`config.mk`:
```
export PLATFORM = ihp-sg13g2
export DESIGN_NAME = axi_ax_arb_mux_flat
export DESIGN_NICKNAME = d
export VERILOG_FILES = /design/src/rtl/axi_ax_arb_mux_pkg.sv /design/src/rtl/axi_ax_arb_mux_if.sv /design/src/rtl/axi_ax_arb_mux_rr_arbiter.sv /design/src/rtl/axi_ax_arb_mux.sv /design/src/flat_wrapper.sv
export SDC_FILE = /design/constraint.sdc
export NUM_CORES = 1
export LEC_CHECK = 0
export BUFFER_PORTS_ARGS = -buffer_cell sg13g2_buf_1
export CAP_MARGIN = 15
export CORE_ASPECT_RATIO = 0.9
export CORE_MARGIN = 20
export CORE_UTILIZATION = 45
export DETAILED_ROUTE_END_ITERATION = 7
export PLACE_DENSITY = 0.78
export SLEW_MARGIN = 40
export SYNTH_ARGS = -nofsm -noshare
export SYNTH_HDL_FRONTEND = slang
export SYNTH_SLANG_ARGS = --single-unit
```
`constraint.sdc`:
```
create_clock -name ACLK -period 1.6 [get_ports ACLK]
set_clock_uncertainty 0.15 [all_clocks]
set_input_delay 0.4 -clock ACLK [delete_from_list [all_inputs] [get_ports ACLK]]
set_output_delay 0.4 -clock ACLK [all_outputs]
set_load 0.02 [all_outputs]
```
`src/rtl/axi_ax_arb_mux_pkg.sv`:
```
// Shared types and default widths for the AXI address-channel arbiter/mux.
// Also holds the round-robin pointer wrap helper.
package axi_ax_arb_mux_pkg;

   localparam int unsigned AXI_ID_BITS   = 4;
   localparam int unsigned AXI_MID_BITS  = 4;
   localparam int unsigned AXI_ADDR_BITS = 32;
   localparam int unsigned AXI_LEN_BITS  = 4;
   localparam int unsigned AXI_SIZE_BITS = 3;

   typedef enum logic [1:0] {
      BurstFixed = 2'd0,
      BurstIncr  = 2'd1,
      BurstWrap  = 2'd2
   } burst_t;

   typedef struct packed {
      logic [AXI_ID_BITS-1:0]   id;
      logic [AXI_ADDR_BITS-1:0] addr;
      logic [AXI_LEN_BITS-1:0]  len;
      logic [AXI_SIZE_BITS-1:0] size;
      burst_t                   burst;
   } ax_req_t;

   // Next round-robin start index; wraps for non-power-of-2 counts.
   function automatic int unsigned wrap_inc(int unsigned idx, int unsigned n);
      return (idx + 1 >= n) ? 0 : idx + 1;
   endfunction

endpackage

```
`src/rtl/axi_ax_arb_mux_if.sv`:
```
// AXI address-channel bundle carrying N lanes side by side (lane i at [i*W +: W]).
// master drives request/payload, slave drives ready.
interface axi_ax_arb_mux_if #(
   parameter int unsigned N      = 1,
   parameter int unsigned ID_W   = 4,
   parameter int unsigned ADDR_W = 32,
   parameter int unsigned LEN_W  = 4,
   parameter int unsigned SIZE_W = 3
);
   logic [N*ID_W-1:0]   AxID;
   logic [N*ADDR_W-1:0] AxADDR;
   logic [N*LEN_W-1:0]  AxLEN;
   logic [N*SIZE_W-1:0] AxSIZE;
   logic [N*2-1:0]      AxBURST;
   logic [N-1:0]        AxVALID;
   logic [N-1:0]        AxREADY;

   modport master (
      output AxID, AxADDR, AxLEN, AxSIZE, AxBURST, AxVALID,
      input  AxREADY
   );

   modport slave (
      input  AxID, AxADDR, AxLEN, AxSIZE, AxBURST, AxVALID,
      output AxREADY
   );
endinterface

```
`src/rtl/axi_ax_arb_mux_rr_arbiter.sv`:
```
// Round-robin / fixed-priority arbiter producing a one-hot grant and its index.
// The round-robin pointer lives here and advances past the winner when upd is set.
module axi_ax_arb_mux_rr_arbiter
   import axi_ax_arb_mux_pkg::*;
#(
   parameter int unsigned N     = 2,
   parameter bit          RR_EN = 1'b1,
   parameter int unsigned IDX_W = 4
) (
   input  logic             clk,
   input  logic             rst_n,
   input  logic [N-1:0]     req,
   input  logic             upd,
   output logic [N-1:0]     gnt,
   output logic [IDX_W-1:0] gnt_idx,
   output logic             any
);

   logic [IDX_W-1:0] ptr_q, ptr_d;
   logic [N-1:0]     req_hi;

   // Requests at or above the pointer are searched first, then the wrapped remainder.
   always_comb begin
      req_hi = '0;
      for (int unsigned i = 0; i < N; i++) begin
         req_hi[i] = req[i] && RR_EN && (IDX_W'(i) >= ptr_q);
      end
   end

   always_comb begin
      gnt_idx = '0;
      any     = 1'b0;
      for (int unsigned i = 0; i < N; i++) begin
         if (!any && req_hi[i]) begin
            any     = 1'b1;
            gnt_idx = IDX_W'(i);
         end
      end
      for (int unsigned i = 0; i < N; i++) begin
         if (!any && req[i]) begin
            any     = 1'b1;
            gnt_idx = IDX_W'(i);
         end
      end
      gnt = '0;
      for (int unsigned i = 0; i < N; i++) begin
         gnt[i] = any && (gnt_idx == IDX_W'(i));
      end
   end

   always_comb begin
      ptr_d = ptr_q;
      if (RR_EN && upd && any) begin
         ptr_d = IDX_W'(wrap_inc(32'(gnt_idx), N));
      end
   end

   always_ff @(posedge clk or negedge rst_n) begin
      if (!rst_n) begin
         ptr_q <= '0;
      end else begin
         ptr_q <= ptr_d;
      end
   end

endmodule

```
`src/rtl/axi_ax_arb_mux.sv`:
```
// N-to-1 AXI address-channel arbiter and mux with a one-entry registered output stage.
// The winning master index is prefixed onto the forwarded ID.
module axi_ax_arb_mux
   import axi_ax_arb_mux_pkg::*;
#(
   parameter int unsigned NUM_M  = 2,
   parameter int unsigned ID_W   = AXI_ID_BITS,
   parameter int unsigned MID_W  = AXI_MID_BITS,
   parameter int unsigned ADDR_W = AXI_ADDR_BITS,
   parameter int unsigned LEN_W  = AXI_LEN_BITS,
   parameter int unsigned SIZE_W = AXI_SIZE_BITS,
   parameter bit          RR_EN  = 1'b1
) (
   input  logic             ACLK,
   input  logic             ARESETn,
   axi_ax_arb_mux_if.slave  up,
   axi_ax_arb_mux_if.master dn,
   output logic [MID_W-1:0] gnt_idx
);

   logic              can_load, any;
   logic [NUM_M-1:0]  req, gnt;
   logic [MID_W-1:0]  win_idx;
   logic [ID_W-1:0]   id_mux;
   logic [ADDR_W-1:0] addr_mux;
   logic [LEN_W-1:0]  len_mux;
   logic [SIZE_W-1:0] size_mux;
   logic [1:0]        burst_mux;

   logic                  valid_q, valid_d;
   logic [MID_W+ID_W-1:0] id_q, id_d;
   logic [ADDR_W-1:0]     addr_q, addr_d;
   logic [LEN_W-1:0]      len_q, len_d;
   logic [SIZE_W-1:0]     size_q, size_d;
   logic [1:0]            burst_q, burst_d;

   // Nothing is accepted while reset is asserted, so no master handshake can be lost.
   assign can_load = ARESETn && (!valid_q || dn.AxREADY[0]);
   assign req      = up.AxVALID & {NUM_M{can_load}};

   axi_ax_arb_mux_rr_arbiter #(
      .N     (NUM_M),
      .RR_EN (RR_EN),
      .IDX_W (MID_W)
   ) u_arb (
      .clk     (ACLK),
      .rst_n   (ARESETn),
      .req     (req),
      .upd     (can_load),
      .gnt     (gnt),
      .gnt_idx (win_idx),
      .any     (any)
   );

   assign up.AxREADY = gnt;
   assign gnt_idx    = win_idx;

   always_comb begin
      id_mux    = '0;
      addr_mux  = '0;
      len_mux   = '0;
      size_mux  = '0;
      burst_mux = '0;
      for (int unsigned i = 0; i < NUM_M; i++) begin
         if (win_idx == MID_W'(i)) begin
            id_mux    = up.AxID[i*ID_W +: ID_W];
            addr_mux  = up.AxADDR[i*ADDR_W +: ADDR_W];
            len_mux   = up.AxLEN[i*LEN_W +: LEN_W];
            size_mux  = up.AxSIZE[i*SIZE_W +: SIZE_W];
            burst_mux = up.AxBURST[i*2 +: 2];
         end
      end
   end

   // A new winner overwrites the slot in the same edge it drains: no bubble.
   always_comb begin
      valid_d = valid_q;
      id_d    = id_q;
      addr_d  = addr_q;
      len_d   = len_q;
      size_d  = size_q;
      burst_d = burst_q;
      if (any) begin
         valid_d = 1'b1;
         id_d    = {win_idx, id_mux};
         addr_d  = addr_mux;
         len_d   = len_mux;
         size_d  = size_mux;
         burst_d = burst_mux;
      end else if (dn.AxREADY[0]) begin
         valid_d = 1'b0;
      end
   end

   always_ff @(posedge ACLK or negedge ARESETn) begin
      if (!ARESETn) begin
         valid_q <= 1'b0;
         id_q    <= '0;
         addr_q  <= '0;
         len_q   <= '0;
         size_q  <= '0;
         burst_q <= '0;
      end else begin
         valid_q <= valid_d;
         id_q    <= id_d;
         addr_q  <= addr_d;
         len_q   <= len_d;
         size_q  <= size_d;
         burst_q <= burst_d;
      end
   end

   assign dn.AxVALID = valid_q;
   assign dn.AxID    = id_q;
   assign dn.AxADDR  = addr_q;
   assign dn.AxLEN   = len_q;
   assign dn.AxSIZE  = size_q;
   assign dn.AxBURST = burst_q;

endmodule

```
`src/flat_wrapper.sv`:
```
// flat-port wrapper written by rule: the top's interface ports become plain ports
module axi_ax_arb_mux_flat import axi_ax_arb_mux_pkg::*;
#(
   parameter int unsigned NUM_M  = 2,
   parameter int unsigned ID_W   = AXI_ID_BITS,
   parameter int unsigned MID_W  = AXI_MID_BITS,
   parameter int unsigned ADDR_W = AXI_ADDR_BITS,
   parameter int unsigned LEN_W  = AXI_LEN_BITS,
   parameter int unsigned SIZE_W = AXI_SIZE_BITS,
   parameter bit          RR_EN  = 1'b1
)
  (ACLK, ARESETn, gnt_idx, up_AxID, up_AxADDR, up_AxLEN, up_AxSIZE, up_AxBURST, up_AxVALID, up_AxREADY, dn_AxID, dn_AxADDR, dn_AxLEN, dn_AxSIZE, dn_AxBURST, dn_AxVALID, dn_AxREADY);
  axi_ax_arb_mux_if #(.N(2), .ID_W(ID_W), .ADDR_W(ADDR_W), .LEN_W(LEN_W), .SIZE_W(SIZE_W)) up_i ();
  axi_ax_arb_mux_if #(.N(1), .ID_W(ID_W), .ADDR_W(ADDR_W), .LEN_W(LEN_W), .SIZE_W(SIZE_W)) dn_i ();
  input  logic ACLK;
  input  logic ARESETn;
  output logic [MID_W-1:0] gnt_idx;
  input wire logic [$bits(up_i.AxID)-1:0] up_AxID;
  input wire logic [$bits(up_i.AxADDR)-1:0] up_AxADDR;
  input wire logic [$bits(up_i.AxLEN)-1:0] up_AxLEN;
  input wire logic [$bits(up_i.AxSIZE)-1:0] up_AxSIZE;
  input wire logic [$bits(up_i.AxBURST)-1:0] up_AxBURST;
  input wire logic [$bits(up_i.AxVALID)-1:0] up_AxVALID;
  output wire logic [$bits(up_i.AxREADY)-1:0] up_AxREADY;
  output wire logic [$bits(dn_i.AxID)-1:0] dn_AxID;
  output wire logic [$bits(dn_i.AxADDR)-1:0] dn_AxADDR;
  output wire logic [$bits(dn_i.AxLEN)-1:0] dn_AxLEN;
  output wire logic [$bits(dn_i.AxSIZE)-1:0] dn_AxSIZE;
  output wire logic [$bits(dn_i.AxBURST)-1:0] dn_AxBURST;
  output wire logic [$bits(dn_i.AxVALID)-1:0] dn_AxVALID;
  input wire logic [$bits(dn_i.AxREADY)-1:0] dn_AxREADY;
  assign up_i.AxID = up_AxID;
  assign up_i.AxADDR = up_AxADDR;
  assign up_i.AxLEN = up_AxLEN;
  assign up_i.AxSIZE = up_AxSIZE;
  assign up_i.AxBURST = up_AxBURST;
  assign up_i.AxVALID = up_AxVALID;
  assign up_AxREADY = up_i.AxREADY;
  assign dn_AxID = dn_i.AxID;
  assign dn_AxADDR = dn_i.AxADDR;
  assign dn_AxLEN = dn_i.AxLEN;
  assign dn_AxSIZE = dn_i.AxSIZE;
  assign dn_AxBURST = dn_i.AxBURST;
  assign dn_AxVALID = dn_i.AxVALID;
  assign dn_i.AxREADY = dn_AxREADY;
  axi_ax_arb_mux #(.NUM_M(NUM_M), .ID_W(ID_W), .MID_W(MID_W), .ADDR_W(ADDR_W), .LEN_W(LEN_W), .SIZE_W(SIZE_W), .RR_EN(RR_EN)) u_core (.ACLK(ACLK), .ARESETn(ARESETn), .up(up_i), .dn(dn_i), .gnt_idx(gnt_idx));
endmodule
```
# Yosys cells after proc, flatten, opt, wreduce, memory -nomap -nowiden
# Cells that the tools add are included.
totals:
  regBits: 50
  elab_cells: 49
classes:
  add_sub_neg: 1
  n_lt_le_gt_ge: 3
  eq_ne: 1
  mux: 20
  bitwise_logic: 1
  reduce_logical: 16
op_table:
  columns: ["cell", "count"]
  rows:
  - ["$mux 32", 2]
  - ["$mux 4", 5]
  - ["$logic_and 1x1->1", 9]
  - ["$mux 1", 9]
  - ["$ge 1x4->1 const A", 2]
  - ["$mux 3", 2]
  - ["$ge 5x2->1 const B", 1]
  - ["$eq 4x1->1 const B", 1]
  - ["$logic_not 1->1", 4]
  - ["$logic_not 4->1", 1]
  - ["$mux 2", 2]
  - ["$add 1x1->2 const B", 1]
  - ["$and 2x2->2", 1]
  - ["$reduce_bool 2->1", 1]
  - ["$logic_or 1x1->1", 1]

# Longest topological paths before layout
# Gate-level depths: netlist of the first run.
logic_depth:
  depth_word: 18
  depth_mapped: 6
  ltp_nobuf: 4

# Cells and area by module
# From an unflattened synthesis of the first run, not the netlist that was laid out.
hier_totals:
  hier_cells: 267
  area_unflattened_um2: 4356.4
by_module_without_submodules:
  columns: ["module", "instances", "cells_each", "area_each_um2", "seq_area_each_um2"]
  rows:
  - ["axi_ax_arb_mux", 1, 253, 4202.2, 2253.5]
  - ["axi_ax_arb_mux_rr_arbiter", 1, 14, 154.2, 49.0]

# Worst setup path after synthesis of the first run
# OpenSTA, ideal clock, no wires.
synth_path:
  path_kind: "input to output"
  from: "input dn_AxREADY"
  to: "output up_AxREADY[1]"
  arrival_ns: 0.963
  path_slack_ns: 0.087
  path_stages: 5
  cell_sequence: "nand2b_2 > and4_1 > buf_8 > buf_16 > buf_1"
synth_between:
  elab_chain_len: 16
  word_cells_on_any_way: 20
  cone_classes: "eq/ne: 1; mux: 7; bitwise: 1; reduce/logical: 11"
synth_rtl:
  columns: ["element", "line_no", "rtl"]
  rows:
  - ["start, declared", "flat_wrapper.sv:31", "input wire logic [$bits(dn_i.AxREADY)-1:0] dn_AxREADY;"]
  - ["$logic_or 1x1->1 (*)", "axi_ax_arb_mux.sv:38", "assign can_load = ARESETn && (!valid_q || dn.AxREADY[0]);"]
  - ["$logic_and 1x1->1 (*)", "axi_ax_arb_mux.sv:38", null]
  - ["$and 2x2->2 (*)", "axi_ax_arb_mux.sv:39", "assign req = up.AxVALID & {NUM_M{can_load}};"]
  - ["$logic_and 1x1->1", "axi_ax_arb_mux_rr_arbiter.sv:26", "req_hi[i] = req[i] && RR_EN && (IDX_W'(i) >= ptr_q);"]
  - ["$mux 1", "axi_ax_arb_mux_rr_arbiter.sv:34", "if (!any && req_hi[i]) begin"]
  - ["$logic_not 1->1", "axi_ax_arb_mux_rr_arbiter.sv:34", null]
  - ["$logic_and 1x1->1", "axi_ax_arb_mux_rr_arbiter.sv:34", null]
  - ["$mux 1", "axi_ax_arb_mux_rr_arbiter.sv:34", null]
  - ["$logic_not 1->1", "axi_ax_arb_mux_rr_arbiter.sv:40", "if (!any && req[i]) begin"]
  - ["$logic_and 1x1->1", "axi_ax_arb_mux_rr_arbiter.sv:40", null]
  - ["$mux 1", "axi_ax_arb_mux_rr_arbiter.sv:40", null]
  - ["$logic_not 1->1", "axi_ax_arb_mux_rr_arbiter.sv:40", null]
  - ["$logic_and 1x1->1", "axi_ax_arb_mux_rr_arbiter.sv:40", null]
  - ["$mux 1 (*)", "axi_ax_arb_mux_rr_arbiter.sv:40", null]
  - ["net gnt_idx[0]", "flat_wrapper.sv:17", "output logic [MID_W-1:0] gnt_idx;"]
  - ["$eq 4x1->1 (*)", "axi_ax_arb_mux_rr_arbiter.sv:47", "gnt[i] = any && (gnt_idx == IDX_W'(i));"]
  - ["$logic_and 1x1->1 (*)", "axi_ax_arb_mux_rr_arbiter.sv:47", null]
  - ["end, declared", "flat_wrapper.sv:24", "output wire logic [$bits(up_i.AxREADY)-1:0] up_AxREADY;"]
# The timed path passes the listed nets; every way through them passes the cells marked *.

# Worst setup path after layout of the first run
layout_path:
  from: "input up_AxVALID[1]"
  to: "output up_AxREADY[0]"
layout_between:
  elab_chain_len: 12
  word_cells_on_any_way: 15
  cone_classes: "mux: 6; bitwise: 1; reduce/logical: 8"
layout_rtl:
  columns: ["element", "line_no", "rtl"]
  rows:
  - ["start, declared", "flat_wrapper.sv:23", "input wire logic [$bits(up_i.AxVALID)-1:0] up_AxVALID;"]
  - ["$and 2x2->2 (*)", "axi_ax_arb_mux.sv:39", null]
  - ["$logic_and 1x1->1", "axi_ax_arb_mux_rr_arbiter.sv:26", null]
  - ["$logic_and 1x1->1", "axi_ax_arb_mux_rr_arbiter.sv:34", null]
  - ["$mux 1", "axi_ax_arb_mux_rr_arbiter.sv:34", null]
  - ["$logic_not 1->1", "axi_ax_arb_mux_rr_arbiter.sv:40", null]
  - ["$logic_and 1x1->1", "axi_ax_arb_mux_rr_arbiter.sv:40", null]
  - ["$mux 1", "axi_ax_arb_mux_rr_arbiter.sv:40", null]
  - ["$logic_not 1->1", "axi_ax_arb_mux_rr_arbiter.sv:40", null]
  - ["$logic_and 1x1->1", "axi_ax_arb_mux_rr_arbiter.sv:40", null]
  - ["$mux 1", "axi_ax_arb_mux_rr_arbiter.sv:40", null]
  - ["$logic_not 4->1", "axi_ax_arb_mux_rr_arbiter.sv:47", null]
  - ["$logic_and 1x1->1 (*)", "axi_ax_arb_mux_rr_arbiter.sv:47", null]
# Mark *: on every way between the ends. The rest lies on a longest branch, timed or not.

==> results of run 1 <==
==> area by class of cell <==
| cell class | instances | area share |
|---|---|---|
| flip-flops and latches | 47 | 0.4113 |
| multi-input cells | 190 | 0.3066 |
| repair buffers | 184 | 0.2538 |
| clock buffers | 9 | 0.02334 |
| tie cells | 3 | 0.003890 |
| clock inverters | 1 | 0.0009724 |
==> worst register-to-register path: stages (launching register included) <==
cell and delay [ps]:
sg13g2_dfrbpq_1 190, sg13g2_nand2b_1 90, sg13g2_and4_1 220, sg13g2_buf_2 170, sg13g2_buf_4 160, sg13g2_nor2_2 40, sg13g2_o21ai_1 100
==> synthesized netlist by cell type (all sizes together) <==
| library cell | instances | area [um^2] |
|---|---|---|
| a21o | 1 | 12.70 |
| nand3 | 1 | 9.072 |
| and3 | 1 | 12.70 |
| and2 | 1 | 9.072 |
| and4 | 1 | 14.52 |
| or2 | 1 | 9.072 |
| tielo | 1 | 7.258 |
| o21ai | 90 | 816.5 |
| nand2b | 2 | 23.59 |
| dfrbpq | 47 | 2302 |
| buf | 24 | 424.6 |
| nand2 | 47 | 341.1 |
| nor2 | 45 | 468.1 |
==> registers in the layout (all words and copies together), names as in the netlist <==
register and cells:
u_core.dn.AxLEN 4, u_core.id_q 4, u_core.dn.AxBURST 2, u_core.u_arb.ptr_q 1, u_core.dn.AxSIZE 3, u_core.dn.AxADDR 32
u_core.dn.AxVALID 1
==> per-stage QoR <==
step / utilization / power (mW) / hold slack [ps] / instances
3_3_place_gp: 0.5753 / 2.539 / 119.7 / 424
5_1_grt: 0.5896 / 3.116 / 149.3 / 434
3_5_place_dp: 0.5753 / 2.560 / 124.1 / 424
4_1_cts: 0.5896 / 3.003 / 136.4 / 434
6_report: 0.5896 / 2.976 / 132.2 / 434
2_1_floorplan: - / 2.304 / 139.6 / 264
==> logic make-up (layout without fill, tap and decap cells) <==
group	count (synthesis)	in the layout
compound gates	91	91
buf+inv	24	194
flops	47	47
other cells	1	3
simple gates	99	99
==> worst max path at each step <==
stage	start	endpoint	slack, ps	cells past startpoint
finish	up_AxVALID[1]	up_AxREADY[0]	100	5
global route	up_AxVALID[1]	up_AxREADY[0]	50	5
CTS	up_AxVALID[1]	up_AxREADY[0]	100	5
detailed placement	ARESETn	u_core.dn.AxADDR[22]	60	7
global placement	dn_AxREADY	u_core.dn.AxADDR[8]	90	7
floorplan	dn_AxREADY	up_AxREADY[1]	90	5
==> layout by cell type (no fill, tap or decap) <==
master           synthesis  final
sg13g2_a21o_1            1      1
sg13g2_and2_1            1      1
sg13g2_and3_1            1      1
sg13g2_and4_1            1      1
sg13g2_buf_1             5    170
sg13g2_buf_2             7      8
sg13g2_buf_4             5     12
sg13g2_buf_8             3      3
sg13g2_dfrbpq_1         47     47
sg13g2_inv_1             0      1
sg13g2_nand2_1          47     47
sg13g2_nand2b_1          1      1
sg13g2_nand2b_2          1      1
sg13g2_nand3_1           1      1
sg13g2_nor2_1            6      6
sg13g2_nor2_2           39     39
sg13g2_o21ai_1          90     90
sg13g2_or2_1             1      1
sg13g2_tielo             1      3
==> power by group <==
| group | internal, mW | total, mW | switching (mW) |
|---|---|---|---|
| combinational | 0.217 | 0.615 | 0.397 |
| clock | 0.208 | 0.446 | 0.237 |
| sequential | 1.85 | 1.92 | 0.0638 |
| total | 2.28 | 2.98 | 0.698 |
==> routing by layer <==
layer | global-route usage | up-vias | share of wire
Metal1 | - | 1247 | -
Metal2 | 0.2140 | 1017 | 0.55
Metal3 | 0.1160 | 50 | 0.42
Metal4 | 0 | 0 | 0.026
Metal5 | 0 | - | 0
==> reports/qor.log, run 1 <==
[cells_and_area] layout filler cell count 547
[synth] Yosys warning total 1
[worst_setup_path] top cell family by delay on the critical path simple AND/OR/NAND/NOR gates
[status] status finished, final reports clean
[grt] all-layer global routing usage 0.07904
[die] Floorplan Core Area 0.009493 mm^2
[pwr] Static Leakage 268.4 nW
[cells_and_area] combined flip-flop and latch cell area 0.002302 mm^2
[timing] peak clock frequency supported by timing 0.6665 GHz
[clocking] root cell of the clock tree sg13g2_buf_4
[grt] wire length of the first global-routing pass 16780 um
[cells_and_area] Synth-to-Final Area Change 25.76%
[timing] setup repair after global routing missed its margin no
[synth] number of storage elements in the synthesis netlist 47
[grt] via count of the first global-routing pass 2437
[worst_setup_path] arrival time at the worst endpoint 950 ps
[die] count of boundary I/O pins 147
[placement] Setup WS pre-CTS 63.49 ps
[worst_setup_path] Register-to-Register Path Depth 6
[timing] final worst-path setup slack 99.59 ps
[drt] routed via count divided by cell count 5.332
[timing] Max-slew headroom 0.9073
[timing] # setup viols final 0
[synth] fraction of the yosys area taken by sequential cells 0.5173
[clocking] number of post-CTS setup repair buffers 0
[drt] total routed wire length on the Metal2 layer 6166 um
[synth] xor/xnor share of the synthesized area 0
[worst_setup_path] critical-path cell with the highest stage delay sg13g2_buf_1
[synth] area share of and/or/nand/nor cells after synthesis 0.1993
[die] die span in x 144.8 um
[cells_and_area] area taken by multi-input logic gates 0.001716 mm^2
[grt] largest net degree at the start of global routing 9
[worst_hold_path] number of instances on the worst hold path 2
[clocking] TritonCTS buffer count 9
[synth] share of the synthesized area in compound gates (AO/OA/AOI/OAI) 0.1863
[drt] Metal3 layer wire length in the routed design 4711 um
[clocking] # H-tree levels 3
[job] Max Cap Violations 0
[worst_setup_path] delay of the slowest cell on the worst path 140 ps
[clocking] maximum root-to-sink buffer count 2
[cells_and_area] Ant. Diodes 0
[cells_and_area] total non-filler cell area in the finished layout 0.005597 mm^2
[clocking] cts-stage hold buffer count 0
[die] standard-cell row count 24
[timing] max-fanout violation count 0
[drt] DR vias 2314
[die] chip height 134.3 um
[timing] actual transition at the worst max-transition pin 232.5 ps
[timing] post-route minimum period 1500 ps
[clocking] count of instances resized after the clock tree is built 0
[grt] antenna violations before repair 0
[timing] Hold Vio Cnt, Final 0
[drt] DRT Wirelength 11170 um
[worst_setup_path] number of buffer and inverter stages on the critical path 2
[worst_hold_path] class of the most critical hold timing path reg -> reg
[clocking] clock sink count 47
[drt] first-iteration detailed-routing DRC count 108
[clocking] clock tree from TritonCTS built
[worst_setup_path] startpoint type of the worst setup path input pin
[placement] buffers added on ports 143
[drt] detailed-route DRC error count 0
[worst_setup_path] origin of the critical flop-to-flop path u_core.u_arb.ptr_q[0]
[worst_setup_path] terminus of the critical flop-to-flop path u_core.dn.AxSIZE[2]
[die] Starting Density 0.4688
[synth] library cells used by synthesis 19
[worst_setup_path] critical path class in -> out
[clocking] CTS clock-pin slew for the worst setup and hold paths 40 ps
[timing] total count of max-transition violations in the final report 0
[cells_and_area] Layout Nets 530
[worst_hold_path] Min-Delay Endpoint u_core.id_q[1]
[timing] Period Utilization, post-route 0.9378
[grt] overall overflow remaining after global route 0
[pwr] ratio of total power to cell area 531.6 mW/mm^2
[pwr] Max rail drop VDD 7.840 mV
[worst_setup_path] cell type with the highest occurrence count on the critical path sg13g2_buf_1
[drt] post-detailed-route count of antenna-violating nets 0
[drt] Detailed Routing Iterations Pass 1 4
[worst_setup_path] required time of the worst setup path 1050 ps
[cells_and_area] fraction of final layout cells with drive strength greater than 1 0.1452
[synth] Cells after Synth 262
[drt] Detail Route Metal4 WL 291 um
[synth] Post-Syn Area per Cell 16.99 um^2
[worst_setup_path] largest fanout of any net on the critical path 3
[placement] Area after DPL 0.005461 mm^2
[placement] placer congestion estimate 0.5706
[worst_setup_path] worst path cell trace buf_1 -> or2_1 -> and3_1 -> and2_1 -> buf_1
[worst_setup_path] internal reg-to-reg setup slack 350 ps
[clocking] insertion delay to the later sink of the worst-skew pair 220 ps
[synth] post-synthesis instance area 0.004451 mm^2
[synth] combinational family with the most area after synthesis simple AND/OR/NAND/NOR gates
[synth] portion of netlist area occupied by mux cells 0
[die] overall die area 0.01946 mm^2
[worst_setup_path] Worst Setup End Kind primary output
[drt] final routed wire length divided by cell count 25.74 um
[placement] final HPWL from detailed placement 9513 um
[timing] sum of negative setup slack 0 ps
[die] Well-Tap Cells 0
[worst_hold_path] launch instance of the worst min-delay path u_core.id_q[1]
(Power assumes the default switching activity.)
==> run 2: changes to the inputs <==
--- a/config.mk
+++ b/config.mk
@@ -9,9 +9,9 @@
 export CAP_MARGIN = 15
 export CORE_ASPECT_RATIO = 0.9
 export CORE_MARGIN = 20
-export CORE_UTILIZATION = 45
+export CORE_UTILIZATION = 47
 export DETAILED_ROUTE_END_ITERATION = 7
-export PLACE_DENSITY = 0.78
+export PLACE_DENSITY = 0.81
 export SLEW_MARGIN = 40
 export SYNTH_ARGS = -nofsm -noshare
 export SYNTH_HDL_FRONTEND = slang
==> run 2 against run 1 <==
  * Setup slack got worse by 4.5 ps
  * Final area decreased by 0.78%
  * Combinational power decreased by 1%
  * Worst hold slack got worse by 0.56 ps
  * Highest routed layer is now Metal5
==> reports/qor.log, run 2 (same netlist as run 1, synthesis figures left out) <==
[status] status finished, final reports clean
[timing] Hold Vio Cnt, Final 0
[worst_setup_path] terminus of the critical flop-to-flop path u_core.dn.AxLEN[3]
[die] chip height 132.3 um
[worst_setup_path] origin of the critical flop-to-flop path u_core.u_arb.ptr_q[0]
[timing] max-fanout violation count 0
[clocking] number of post-CTS setup repair buffers 0
[cells_and_area] Ant. Diodes 0
[pwr] ratio of total power to cell area 535.2 mW/mm^2
[placement] buffers added on ports 143
[worst_setup_path] capture point of the worst path up_AxREADY[0]
[worst_setup_path] critical-path cell with the highest stage delay sg13g2_and3_1
[clocking] cts-stage hold buffer count 0
[grt] via count of the first global-routing pass 2451
[worst_setup_path] startpoint of the worst setup timing path up_AxVALID[1]
[placement] final HPWL from detailed placement 9708 um
[drt] post-detailed-route count of antenna-violating nets 0
[die] overall die area 0.01887 mm^2
[pwr] portion of total power attributed to sequential cells 0.644
[placement] placer congestion estimate 0.5589
[worst_setup_path] Worst Setup End Kind primary output
[worst_setup_path] largest fanout of any net on the critical path 3
[clocking] maximum root-to-sink buffer count 2
[pwr] part of the total power dissipated in the clock network 0.153
[die] die span in x 142.6 um
[worst_setup_path] cell type with the highest occurrence count on the critical path sg13g2_buf_1
[pwr] proportion of total power due to net switching 0.2365
[timing] peak clock frequency supported by timing 0.6645 GHz
[pwr] internal portion of total power 2.269 mW
[grt] overall overflow remaining after global route 0
[cells_and_area] most common library cell in the layout ignoring fill and taps sg13g2_buf_1
[grt] Metal2 GRT Util 0.2156
[die] standard-cell row count 23
[clocking] TritonCTS buffer count 9
[clocking] # H-tree levels 3
[timing] tightest hold margin 131.7 ps
[timing] Max-slew headroom 0.9021
[cells_and_area] layout filler cell count 475
[cells_and_area] most frequent cells in the layout sg13g2_buf_1 (173), sg13g2_o21ai_1 (90), sg13g2_nand2_1 (47), sg13g2_dfrbpq_1 (47), sg13g2_nor2_2 (39)
[worst_setup_path] critical path class in -> out
[grt] wire length of the first global-routing pass 16820 um
[clocking] CTS clock-pin slew for the worst setup and hold paths 40 ps
[clocking] count of instances resized after the clock tree is built 0
[cells_and_area] flip-flop count of the largest register, all copies and words added 32
[grt] Metal4 routing resource usage after global routing 0
[worst_setup_path] startpoint type of the worst setup path input pin
[grt] largest net degree at the start of global routing 9
[cells_and_area] Layout Nets 530
[grt] antenna violations before repair 0
[timing] sum of negative setup slack 0 ps
[timing] Period Utilization, post-route 0.9406
[worst_hold_path] class of the most critical hold timing path reg -> reg
[grt] Metal3 Track Usage GR 0.1233
[drt] final routed wire length divided by cell count 26.24 um
[clocking] clock tree from TritonCTS built
[die] Floorplan Core Area 0.008889 mm^2
[timing] setup repair after global routing missed its margin no
[die] count of boundary I/O pins 147
[grt] all-layer global routing usage 0.08222
[worst_setup_path] delay of the slowest cell on the worst path 140 ps
[clocking] root cell of the clock tree sg13g2_buf_4
[cells_and_area] Synth-to-Final Area Change 24.79%
[grt] global routing's busiest layer Metal2
[worst_setup_path] worst path cell trace buf_1 -> or2_1 -> and3_1 -> and2_1 -> buf_1
[job] Max Cap Violations 0
[pwr] share of power burned in combinational logic 0.204
[timing] total count of max-transition violations in the final report 0
[pwr] Max rail drop VDD 4.578 mV
[drt] first-iteration detailed-routing DRC count 137
[drt] DR vias 2333
[worst_setup_path] arrival time at the worst endpoint 950 ps
[clocking] insertion delay to the later sink of the worst-skew pair 230 ps
[timing] # setup viols final 0
[die] Well-Tap Cells 0
[drt] routed via count divided by cell count 5.376
[pwr] switching power total 703.1 uW
[die] Starting Density 0.5007
[drt] DRT Wirelength 11390 um
[pwr] Static Leakage 237.8 nW
[worst_setup_path] internal reg-to-reg setup slack 200 ps
[timing] post-route minimum period 1505 ps
[drt] Detailed Routing Iterations Pass 1 4
[clocking] clock sink count 47
[cells_and_area] fraction of final layout cells with drive strength greater than 1 0.1382
[drt] detailed-route DRC error count 0
[cells_and_area] final core utilization 0.6248
[worst_setup_path] Register-to-Register Path Depth 7
[timing] actual transition at the worst max-transition pin 245.6 ps
[worst_setup_path] required time of the worst setup path 1050 ps
-- run 2: changes by cell type in the layout (fill, tap and decap cells not counted) --
cell and change:
sg13g2_buf_2 -1, sg13g2_buf_4 +1, sg13g2_buf_8 -3, sg13g2_buf_1 +3
-- run 2: critical path: cells and delay by family --
| kind | cells | cell delay, ps |
|---|---|---|
| AND/OR/NAND/NOR | 3 | 340 |
| buffers and inverters | 2 | 210 |
-- run 2: per-stage QoR --
step           instances  power [mW]  instance area, um^2  worst slack, ps
2_1_floorplan        264       2.304                 4465            87.28
3_3_place_gp         423       2.528                 5411            118.5
3_5_place_dp         424       2.548                 5418           -78.58
4_1_cts              434       2.996                 5554            91.62
5_1_grt              434       3.100                 5554            48.58
6_report             434       2.973                 5554            95.05
-- run 2: worst min path at each step --
stage | from | end | cells after the start
after floorplan | u_core.u_arb.ptr_q[0] | u_core.u_arb.ptr_q[0] | 1
after global placement | u_core.dn.AxADDR[9] | u_core.dn.AxADDR[9] | 2
after detailed placement | u_core.dn.AxADDR[9] | u_core.dn.AxADDR[9] | 2
after CTS | u_core.dn.AxADDR[9] | u_core.dn.AxADDR[9] | 2
after global routing | u_core.dn.AxADDR[9] | u_core.dn.AxADDR[9] | 2
final | u_core.dn.AxADDR[9] | u_core.dn.AxADDR[9] | 2
-- run 2: area by class of cell --
cell class / instances / area [um^2] / area share
tie: 3 / 21.77 / 0.003920
sequential: 47 / 2302 / 0.4146
multi-input combinational: 190 / 1716 / 0.3091
clock buffer: 9 / 130.6 / 0.02352
timing repair buffer: 184 / 1377 / 0.2480
clock inverter: 1 / 5.443 / 0.0009801
-- run 2: routing by layer --
| layer | up-vias | wire [um] |
|---|---|---|
| Metal3 | 45 | 4893 |
| Metal4 | 2 | 231 |
| Metal5 | - | 4 |
| Metal2 | 1037 | 6256 |
| Metal1 | 1249 | - |
-- run 2: power groups by stage --
stage          combinational (mW)  sequential, mW  clock [mW]
6_report                    0.606            1.91       0.453
5_1_grt                     0.671            1.93       0.502
4_1_cts                     0.615            1.92       0.466
3_5_place_dp                0.615            1.93           0
3_3_place_gp                0.600            1.93           0
2_1_floorplan               0.256            2.05           0
==> run 3: changes to the inputs <==
--- a/config.mk
+++ b/config.mk
@@ -7,9 +7,11 @@
 export LEC_CHECK = 0
 export BUFFER_PORTS_ARGS = -buffer_cell sg13g2_buf_1
 export CAP_MARGIN = 15
+export CELL_PAD_IN_SITES_DETAIL_PLACEMENT = 1
+export CELL_PAD_IN_SITES_GLOBAL_PLACEMENT = 1
 export CORE_ASPECT_RATIO = 0.9
 export CORE_MARGIN = 20
-export CORE_UTILIZATION = 47
+export CORE_UTILIZATION = 35
 export DETAILED_ROUTE_END_ITERATION = 7
 export PLACE_DENSITY = 0.81
 export SLEW_MARGIN = 40
==> run 3 against run 2 <==
  * Sequential cell count unchanged
  * Final area up 1.3%
  * Worst hold slack better by 2.9 ps
  * Clock power up 2%
  * Non-clock buffer count up 5
  * Largest cell class unchanged
  * Global-route usage down 0.82 points
  * Power up 1.2%
  * Clock-buffer cell count unchanged
==> reports/qor.log, run 3 (same netlist as run 1, synthesis figures left out) <==
[placement] DP Cell Count 429
[cells_and_area] Layout Nets 535
[clocking] number of post-CTS setup repair buffers 0
[clocking] root cell of the clock tree sg13g2_buf_4
[worst_setup_path] terminus of the critical flop-to-flop path u_core.dn.AxADDR[11]
[status] status finished, final reports clean
[cells_and_area] Ant. Diodes 0
[drt] DR vias 2340
[timing] final worst-path setup slack 84.53 ps
[placement] buffers added on ports 143
[timing] tightest hold margin 134.5 ps
[drt] detailed-route DRC error count 0
[cells_and_area] Synth-to-Final Area Change 26.46%
[worst_setup_path] origin of the critical flop-to-flop path u_core.u_arb.ptr_q[0]
[placement] final HPWL from detailed placement 10980 um
[die] standard-cell row count 27
[die] chip height 147.0 um
[clocking] count of instances resized after the clock tree is built 0
[worst_setup_path] critical path class in -> out
[clocking] TritonCTS buffer count 9
[worst_setup_path] Register-to-Register Path Depth 6
[pwr] Max rail drop VDD 6.378 mV
[worst_setup_path] capture point of the worst path gnt_idx[0]
[worst_setup_path] internal reg-to-reg setup slack 330 ps
[timing] Max-slew headroom 0.8976
[die] count of boundary I/O pins 147
[worst_setup_path] required time of the worst setup path 1050 ps
[timing] actual transition at the worst max-transition pin 256.7 ps
[drt] Detailed Routing Iterations Pass 1 6
[timing] Period Utilization, post-route 0.9472
[timing] Hold Vio Cnt, Final 0
[grt] wire length of the first global-routing pass 19070 um
[timing] max-fanout violation count 0
[worst_setup_path] startpoint type of the worst setup path input pin
[worst_setup_path] startpoint of the worst setup timing path dn_AxREADY
[drt] routed via count divided by cell count 5.330
[die] Well-Tap Cells 0
[grt] largest net degree at the start of global routing 9
[cells_and_area] final core utilization 0.4651
[clocking] clock sink count 47
[cells_and_area] total non-filler cell area in the finished layout 0.005628 mm^2
[worst_setup_path] largest fanout of any net on the critical path 5
[job] Max Cap Violations 0
[placement] Area after DPL 0.005492 mm^2
[timing] setup repair after global routing missed its margin no
[grt] overall overflow remaining after global route 0
[timing] # setup viols final 0
[drt] post-detailed-route count of antenna-violating nets 0
[worst_setup_path] arrival time at the worst endpoint 970 ps
[cells_and_area] fraction of final layout cells with drive strength greater than 1 0.1367
[placement] placer congestion estimate 0.5726
[cells_and_area] most frequent cells in the layout sg13g2_buf_1 (178), sg13g2_o21ai_1 (90), sg13g2_nand2_1 (47), sg13g2_dfrbpq_1 (47), sg13g2_nor2_2 (39)
[timing] sum of negative setup slack 0 ps
[drt] first-iteration detailed-routing DRC count 80
[die] Floorplan Core Area 0.01210 mm^2
[worst_setup_path] Worst Setup End Kind primary output
[grt] all-layer global routing usage 0.07406
[clocking] clock tree from TritonCTS built
[die] overall die area 0.02335 mm^2
[grt] via count of the first global-routing pass 2663
[worst_hold_path] class of the most critical hold timing path reg -> reg
[clocking] maximum root-to-sink buffer count 2
[pwr] Final Power 3.009 mW
[drt] final routed wire length divided by cell count 29.28 um
[clocking] # H-tree levels 3
[clocking] insertion delay to the later sink of the worst-skew pair 230 ps
[timing] post-route minimum period 1515 ps
[timing] total count of max-transition violations in the final report 0
[cells_and_area] most common library cell in the layout ignoring fill and taps sg13g2_buf_1
[die] die span in x 158.9 um
[clocking] CTS clock-pin slew for the worst setup and hold paths 40 ps
[pwr] Static Leakage 390.6 nW
[timing] peak clock frequency supported by timing 0.6599 GHz
[grt] antenna violations before repair 0
[placement] Setup WS pre-CTS 35.73 ps
[drt] DRT Wirelength 12850 um
[die] Starting Density 0.3678
[clocking] cts-stage hold buffer count 0
[cells_and_area] flip-flop count of the largest register, all copies and words added 32
[cells_and_area] non-filler cells in the finished layout 439
[pwr] ratio of total power to cell area 534.5 mW/mm^2
## run 3: routing by layer
metal | vias up | routed length [um] | global-route usage
Metal1 | 1265 | - | -
Metal3 | 28 | 6073 | 0.1218
Metal5 | - | 0 | 0
Metal2 | 1047 | 6570 | 0.1805
Metal4 | 0 | 208 | 0.001381
## run 3: cell type report
class                   instances  area [um^2]
clock buffers                   9        130.6
flip-flops and latches         47         2302
tie cells                       3        21.77
repair buffers                189         1452
fillers                       896         6472
multi-input cells             190         1716
clock inverters                 1        5.443
## run 3: where the power goes
group          internal, mW  switching (mW)
combinational         0.219           0.410
clock                 0.209           0.254
sequential             1.85          0.0661
total                  2.28           0.730
## run 3: critical path, cell delays in order
cell and delay [ps]:
sg13g2_buf_1 50, sg13g2_nand2b_2 100, sg13g2_and4_1 260, sg13g2_buf_1 160
## run 3: how the worst min path moves through the flow
stage	startpoint	to	slack, ps	cells after the start
detailed placement	u_core.dn.AxSIZE[0]	u_core.dn.AxSIZE[0]	130	2
global route	u_core.dn.AxSIZE[0]	u_core.dn.AxSIZE[0]	150	2
finish	u_core.dn.AxADDR[22]	u_core.dn.AxADDR[22]	130	2
global placement	u_core.dn.AxADDR[31]	u_core.dn.AxADDR[31]	120	2
floorplan	u_core.u_arb.ptr_q[0]	u_core.u_arb.ptr_q[0]	140	1
CTS	u_core.dn.AxSIZE[0]	u_core.dn.AxSIZE[0]	140	2
